===== config.mk =====
export PLATFORM = ihp-sg13g2
export DESIGN_NAME = wb_pipe_stage
export DESIGN_NICKNAME = d
export VERILOG_FILES = /design/src/rtl/wb_pipe_stage.sv
export SDC_FILE = /design/constraint.sdc
export NUM_CORES = 1
export LEC_CHECK = 0
export ABC_AREA = 1
export BUFFER_PORTS_ARGS = -buffer_cell sg13g2_buf_4
export CORE_AREA = 20 20 126 129
export DETAILED_ROUTE_END_ITERATION = 10
export DIE_AREA = 0 0 146 149
export GPL_TIMING_DRIVEN = 0
export PLACE_DENSITY = 0.84
export SLEW_MARGIN = 20
export SYNTH_ARGS = -nofsm -noshare
export SYNTH_HDL_FRONTEND = slang
export SYNTH_SLANG_ARGS = --single-unit

===== constraint.sdc =====
create_clock -name clk -period 2.6 [get_ports clk]
set_input_delay 0.13 -clock clk [delete_from_list [all_inputs] [get_ports clk]]
set_output_delay 0.13 -clock clk [all_outputs]
set_load 0.01 [all_outputs]

===== src/rtl/wb_pipe_stage.sv =====
// rtl/wb_pipe_stage.sv - registered writeback stage with late-load wait, flush and retire counter
module wb_pipe_stage #(
   parameter int DATA_W = 16,
   parameter int RA_W   = 3,
   parameter int CNT_W  = 16
) (
   input  logic              clk,
   input  logic              rst,
   input  logic              in_valid,
   output logic              in_ready,
   input  logic [DATA_W-1:0] alu_out,
   input  logic [DATA_W-1:0] pc_inc2,
   input  logic              ex_cond,
   input  logic [4:0]        wb_ctrl,
   input  logic [RA_W-1:0]   dst_reg,
   input  logic              mr_valid,
   input  logic [DATA_W-1:0] mr_data,
   input  logic              flush,
   output logic              reg_write,
   output logic [RA_W-1:0]   out_dst_reg,
   output logic [DATA_W-1:0] rw_data,
   output logic              pend_valid,
   output logic [RA_W-1:0]   pend_reg,
   output logic [CNT_W-1:0]  retire_count
);

   typedef enum logic [1:0] {
      S_IDLE     = 2'd0,
      S_WAIT_MEM = 2'd1,
      S_READY    = 2'd2
   } state_t;

   state_t              r_state;
   state_t              w_next;
   logic [DATA_W-1:0]   r_alu;
   logic [DATA_W-1:0]   r_pc;
   logic                r_cond;
   logic [4:0]          r_ctrl;
   logic [RA_W-1:0]     r_dst;
   logic [DATA_W-1:0]   r_mdata;
   logic [CNT_W-1:0]    r_cnt;
   logic                w_capture;
   logic                w_load_done;
   logic [DATA_W-1:0]   w_load_val;
   logic [DATA_W-1:0]   w_wb_val;

   // READY is the retire cycle, so a new instruction may enter behind it
   assign in_ready    = !flush && (r_state == S_IDLE || r_state == S_READY);
   assign w_capture   = in_valid && in_ready;
   assign w_load_done = (r_state == S_WAIT_MEM) && mr_valid && !flush;

   always_ff @(posedge clk or posedge rst) begin
      if (rst) r_state <= S_IDLE;
      else     r_state <= w_next;
   end

   always_comb begin
      w_next = r_state;
      case (r_state)
         S_IDLE:     w_next = S_IDLE;
         S_WAIT_MEM: if (mr_valid) w_next = S_READY;
         S_READY:    w_next = S_IDLE;
         default:    w_next = S_IDLE;
      endcase
      if (w_capture) w_next = (wb_ctrl[1:0] == 2'b11) ? S_WAIT_MEM : S_READY;
      if (flush)     w_next = S_IDLE;
   end

   always_ff @(posedge clk or posedge rst) begin
      if (rst) begin
         r_alu   <= '0;
         r_pc    <= '0;
         r_cond  <= 1'b0;
         r_ctrl  <= '0;
         r_dst   <= '0;
         r_mdata <= '0;
         r_cnt   <= '0;
      end else begin
         if (w_capture) begin
            r_alu  <= alu_out;
            r_pc   <= pc_inc2;
            r_cond <= ex_cond;
            r_ctrl <= wb_ctrl;
            r_dst  <= dst_reg;
         end
         if (w_load_done) r_mdata <= mr_data;
         // a READY instruction retires even under flush, since it is older than the flush
         if (r_state == S_READY) r_cnt <= r_cnt + CNT_W'(1);
      end
   end

   always_comb begin
      w_load_val = r_mdata;
      if (r_ctrl[3])
         w_load_val = {{(DATA_W-8){r_ctrl[4] & r_mdata[7]}}, r_mdata[7:0]};
   end

   always_comb begin
      case (r_ctrl[1:0])
         2'b00:   w_wb_val = r_alu;
         2'b01:   w_wb_val = r_pc;
         2'b10:   w_wb_val = {{(DATA_W-1){1'b0}}, r_cond};
         default: w_wb_val = w_load_val;
      endcase
   end

   assign reg_write    = (r_state == S_READY) && r_ctrl[2];
   assign out_dst_reg  = r_dst;
   assign rw_data      = w_wb_val;
   assign pend_valid   = (r_state != S_IDLE) && r_ctrl[2];
   assign pend_reg     = r_dst;
   assign retire_count = r_cnt;

endmodule


==> summary.txt, run 1 <==
status: finished, violations left
failing checks: fanout limit
largest family of logic cells by synthesized area: multiplexers
Least-Margin Pin Slew: 322 ps
Fmax: 600 MHz
Setup Viol. Count Final: 0
most frequent CP cell: buf_1
hpwl dp: 10.6 mm
Starting Density: 0.541
GRT Util Overall: 0.0966
crit-path max cell delay: 260 ps
Buffers on Ports: 102
H-tree depth: 4
CP max FO: 8
yosys warns: 1
worst hold path class: input port to register
Compound-Gate Fraction of Synth Area: 0.0554
Via density: 5.69
DR pass1 iterations: 4
cell taking the most area after synthesis: dfrbpq_1
Setup crit end kind: output pin
area of the multi-input gates: 2120 µm²
Max-cap violations: 0
Hold Slack: 19.9 ps
Arr. time, crit path: 1540 ps
diode count: 0
top cells by area, synth: dfrbpq_1 61%, mux2_1 14%, nand2_1 5.6%, nor2_1 2.6%, xnor2_1 2.6%
Post-synth top flop: dfrbpq_1
maximum buffer depth of the clock tree: 2
remaining global-route overflow: 0
Area Overhead vs Synth: 49.3%
post-synth top area share: 0.607
setup TNS: 0 ps
share of layout cells above drive strength 1: 0.248
Starting DRT DRC Count: 180
mux cell area share after synthesis: 0.138
clock period minus worst slack: 1670 ps
post-synthesis cell type count: 20
final hold violation count: 0
wire per inst: 29.1 µm
Sequential cell area: 3670 µm²
Mapped Avg Cell Area: 19.8 µm²
max-fanout violation count: 1
critical path startpoint category: register
Power Density: 353 nW/µm²
CTS tree: built
slowest CP cell: nor2_1
largest net degree at the start of global routing: 17
n_taps: 0
final slew viol count: 0
synthesized netlist cell count: 305
Worst-path clk slew: 30 ps
Mapped Area: 6050 µm²
io pins: 103
routability cong.: 0.575
crit-path cells: inv_1 > nor2_1 > buf_1 > buf_1 > a22oi_1 > nand2_1 > buf_4
count leader, synth: dfrbpq_1
xor/xnor share of the synthesized area: 0.0312
Layout Nets: 567
Die ar.: 21800 µm²
Post-CTS Setup Bufs: 0
Die Width: 146 µm
ANT nets after route: 0
routed vias: 2891
relative slew slack: 0.872
period utilization: 0.641
VDD IR-drop max: 0.00386 V
vias in the first global route: 3080
Post-Syn Nets: 367
kind of critical path: register to output pin
top post-synthesis cells by count: 75 x dfrbpq_1, 47 x nand2_1, 46 x mux2_1, 24 x inv_1, 22 x nor2_1
simple-gate share of the synthesized area: 0.126
post-synthesis sequential area ratio: 0.607
initial antenna violation count: 0
Root Driver: buf_4
first-pass GRT wire length: 22.7 mm
Yosys reg bits: 75
unrepaired setup endpoints after global routing: no
die height: 149 µm
CORE AREA: 11200 µm²
detailed-route wire length: 14.8 mm
total CTS buffers: 17
Sink Count: 75
Required @ worst endpoint: 2470 ps
filler cell count: 403
Rows: 28
Worst-Skew Late Latency: 330 ps
Leak Pwr: 229 nW
clk_skew: 3.90 ps
final routed DRC violation total: 0
## worst max-delay path: cells and delay by family, from the launching register on
family / cells / cell delay, ps
and+or+nand+nor: 2 / 330
AOI/OAI and AO/OA: 1 / 120
buffers and inverters: 4 / 540
DFF: 1 / 220
## final cells by class
cell class              instances  share of cell area
clock inverters                 5             0.00301
inverters                      25              0.0153
repair buffers                181               0.284
clock buffers                  17              0.0434
multi-input cells             189               0.235
plain buffers                  16              0.0129
flip-flops and latches         75               0.407
## power by group
| part | switching, mW | internal (mW) |
|---|---|---|
| registers | 0.0827 | 1.79 |
| clock network | 0.303 | 0.469 |
| logic | 0.226 | 0.320 |
## layout by cell type (no fill, tap or decap)
master / count
a21oi_1: 15
a22oi_1: 10
buf_1: 39
buf_4: 103
buf_8: 16
dfrbpq_1: 75
dlygate4sd3_1: 56
inv_1: 29
inv_2: 1
mux2_1: 46
nand2_1: 47
nand2_2: 2
nand3_1: 12
nand4_1: 2
nor2_1: 22
nor2_2: 1
nor2b_1: 4
nor2b_2: 1
nor3_1: 2
nor3_2: 2
o21ai_1: 10
xnor2_1: 11
xor2_1: 2
## worst paths after layout
kind                            slack [ps]            start          endpoint  cells past startpoint
worst max register to register        1190  retire_count[0]  retire_count[14]                      8
min in group asynchronous              190              rst   retire_count[8]                      3
max in group asynchronous             1850              rst       r_mdata[10]                      5
worst min-delay path                    20         mr_valid        r_state[0]                      4
worst max-delay path                   930        r_ctrl[0]       rw_data[14]                      7
worst min register to register         300  retire_count[9]   retire_count[9]                      1
## logic make-up (layout without fill, tap and decap cells)
family                 count (synthesis)  in the layout
buffers and inverters                 41            244
XOR/XNOR                              13             13
flip-flops                            75             75
AND/OR/NAND/NOR                       95             95
AO/OA/AOI/OAI                         35             35
multiplexers                          46             46
## repair_timing
item,CTS,global route
hold endpoints to repair,57,0
hold buffers,56,0
gates resized for setup,0,0
## metrics by stage
stage,instance area [µm²],worst slack [ps],util,power [mW],cells
floorplan,6050,958,-,2.10,305
global placement,7530,481,0.674,2.34,407
detailed placement,7700,1260,0.689,2.37,430
CTS,9030,949,0.808,3.19,508
global route,9030,812,0.808,3.30,508
finish,9030,933,0.808,3.19,508
## layer usage
layer	GRT usage	up-vias	wire length, µm
Metal2	0.273	1347	8570
Metal5	0	-	3
Metal3	0.132	65	5810
Metal1	-	1477	-
Metal4	0.000653	2	389
(Power assumes the default switching activity.)
==> run 2: changes to the inputs <==
- ABC_AREA: 1 -> 0
- CORE_AREA: 20 20 126 129 -> 20 20 129 132
- DIE_AREA: 0 0 146 149 -> 0 0 149 152
- PLACE_DENSITY: 0.84 -> 0.8
- clock period: 2.6 -> 1.7 ns (I/O delays scaled with it)
==> summary.txt, run 2 <==
routed length on Metal4: 187 µm (-52%)
largest net degree at the start of global routing: 17 (unchanged)
Die Width: 149 µm (+2.1%)
Required @ worst endpoint: 1620 ps (-850 ps)
Setup Viol. Count Final: 0 (unchanged)
setup TNS: 0 ps (unchanged)
Fmax: 652 MHz
post-synthesis cell type count: 24 (+20%)
pre-CTS WS: 202 ps (-1060 ps)
relative slew slack: 0.881 (+0.00967)
leading cell type in the layout, fill and taps excluded: buf_4
routed vias: 2633 (-8.9%)
Top Metal Used: Metal4
failing checks: fanout limit
Layout Nets: 526 (-7.2%)
yosys warns: 1 (unchanged)
total CTS buffers: 17 (unchanged)
Least-Margin Pin Slew: 298 ps (-24.2 ps)
detailed-route wire length: 13.9 mm (-6.1%)
Rows: 28 (unchanged)
final routed DRC violation total: 0 (unchanged)
Post-Syn Nets: 322 (-12%)
synthesized netlist cell count: 260 (-15%)
Leak Pwr: 255 nW (+12%)
Mapped Avg Cell Area: 23.1 µm² (+17%)
clk_skew: 3.19 ps (-0.713 ps)
ANT nets after route: 0 (unchanged)
Worst Slack Setup Final: 165 ps (-768 ps)
cell taking the most area after synthesis: dfrbpq_1
diode count: 0 (unchanged)
initial antenna violation count: 0 (unchanged)
Sink Count: 75 (unchanged)
worst hold path class: input port to register
Mapped Area: 6020 µm² (-0.57%)
H-tree depth: 4 (unchanged)
n_taps: 0 (unchanged)
wire per inst: 29.7 µm (+2.2%)
Cell Count, Final, Fillers Out: 467 (-8.1%)
Final Instance Area: 9060 µm² (+0.36%)
final hold violation count: 0 (unchanged)
die height: 152 µm (+2.0%)
critical path startpoint category: register
crit-path max cell delay: 180 ps (-80 ps)
final slew viol count: 0 (unchanged)
GRT Util Overall: 0.0875 (-0.00907)
Starting DRT DRC Count: 106 (-41%)
Via density: 5.64 (-0.93%)
clock period minus worst slack: 1530 ps
io pins: 103 (unchanged)
first-pass GRT wire length: 21.6 mm (-5.2%)
slowest CP cell: dfrbpq_1
DR pass1 iterations: 4 (unchanged)
remaining global-route overflow: 0 (unchanged)
worst reg2reg setup slack: 350 ps (-840 ps)
dpl cell area: 7660 µm² (-0.45%)
Setup crit end kind: output pin
Root Driver: buf_4
Post-synth top flop: dfrbpq_1
Design Power: 4.92 mW (+54%)
routability cong.: 0.539 (-6.2%)
Area Overhead vs Synth: 50.7%
Worst-path clk slew: 30 ps (about the same)
Arr. time, crit path: 1450 ps (-90 ps)
Yosys reg bits: 75 (unchanged)
post-synthesis sequential area ratio: 0.611 (+0.00347)
Buffers on Ports: 102 (unchanged)
vias in the first global route: 2884 (-6.4%)
placed insts: 385 (-10%)
VDD IR-drop max: 0.00644 V (+67%)
crit-path cells: buf_2 > buf_2 > buf_1 > buf_2 > o21ai_1 > o21ai_1 > buf_4
most frequent cells in the layout: 103 x buf_4, 75 x dfrbpq_1, 64 x mux2_1, 59 x dlygate4sd3_1, 26 x buf_1
Worst-Skew Late Latency: 330 ps (about the same)
Max-cap violations: 0 (unchanged)
Power Density: 543 nW/µm² (+54%)
kind of critical path: register to output pin
top post-synthesis cells by count: 75 x dfrbpq_1, 64 x mux2_1, 17 x o21ai_1, 16 x nand2_1, 13 x xnor2_1
CTS tree: built
top cells by area, synth: dfrbpq_1 61%, mux2_1 19%, xnor2_1 3.1%, o21ai_1 2.6%, nand2_1 1.9%
hpwl dp: 10.2 mm (-3.0%)
status: finished, violations left
unrepaired setup endpoints after global routing: no
Die ar.: 22600 µm² (+4.1%)
Starting Density: 0.524 (-0.0174)
CP max FO: 8 (unchanged)
maximum buffer depth of the clock tree: 2 (unchanged)
period utilization: 0.903
most frequent CP cell: buf_2
CORE AREA: 11500 µm² (+2.7%)
share of layout cells above drive strength 1: 0.289 (+0.0410)
count leader, synth: dfrbpq_1
max-fanout violation count: 1 (unchanged)
post-synth top area share: 0.611 (+0.00347)
wire length on Metal2: 8.04 mm (-6.1%)
DR WL Metal3: 5.65 mm (-2.8%)
## run 2: cell types whose count changed after synthesis, moves of 6 or more
cell | before | now
mux2_1 | 46 | 64
inv_1 | 24 | 12
nand3_1 | 12 | 6
a21oi_1 | 15 | 9
buf_2 | 0 | 8
nand2_1 | 47 | 16
o21ai_1 | 10 | 17
buf_1 | 16 | 6
nor2_1 | 22 | 6
## run 2: what timing repair did
| action | 4_1_cts | 5_1_grt |
|---|---|---|
| gates resized for setup | 2 | 3 |
| hold buffers | 59 | 0 |
| hold endpoints to repair | 59 | 0 |
| setup endpoints to repair | 9 | 10 |
| setup buffers | 0 | 1 |
| pin swaps | 0 | 1 |
## run 2: worst paths after layout
path / to / depth (start not counted) / start
worst min register to register: retire_count[15] / 1 / retire_count[15]
worst min-delay path: r_state[1] / 4 / mr_valid
worst max-delay path: rw_data[11] / 7 / r_ctrl[1]
min in group asynchronous: retire_count[4] / 3 / rst
worst max register to register: r_mdata[0] / 6 / r_state[0]
max in group asynchronous: r_pc[1] / 5 / rst
## run 2: layout make-up
class | count | area (µm²)
inverter | 12 | 65.3
fill | 381 | 2420
clock buffer | 17 | 392
timing repair buffer | 185 | 2630
clock inverter | 5 | 27.2
multi-input combinational | 158 | 2140
buffer | 15 | 140
sequential | 75 | 3670
## run 2: cells by family after synthesis
kind of cell | Yosys count | synth area share
compound gates | 34 | 0.0536
xor+xnor | 16 | 0.0386
buf+inv | 27 | 0.0341
flops | 75 | 0.611
mux | 65 | 0.199
simple gates | 43 | 0.0636
## run 2: metal layers
| metal | track usage | vias to the layer above |
|---|---|---|
| Metal4 | 0.00119 | 0 |
| Metal3 | 0.126 | 43 |
| Metal5 | 0 | - |
| Metal1 | - | 1381 |
| Metal2 | 0.235 | 1209 |
## run 2: power by group
group,total (mW),switching [mW],internal (mW)
registers,2.87,0.126,2.75
clock network,1.17,0.451,0.716
logic,0.878,0.338,0.540
total,4.92,0.915,4.00
## run 2: worst max-delay path, delay by kind of cell (launching register included)
family / cells / cell delay [ps]
flops: 1 / 180
compound gates: 2 / 230
buf+inv: 5 / 720
## run 2: per-stage QoR
step,hold slack [ps],util
finish,33.4,0.790
global route,42.9,0.790
CTS,31.9,0.788
detailed placement,228,0.668
global placement,225,0.653
floorplan,138,-
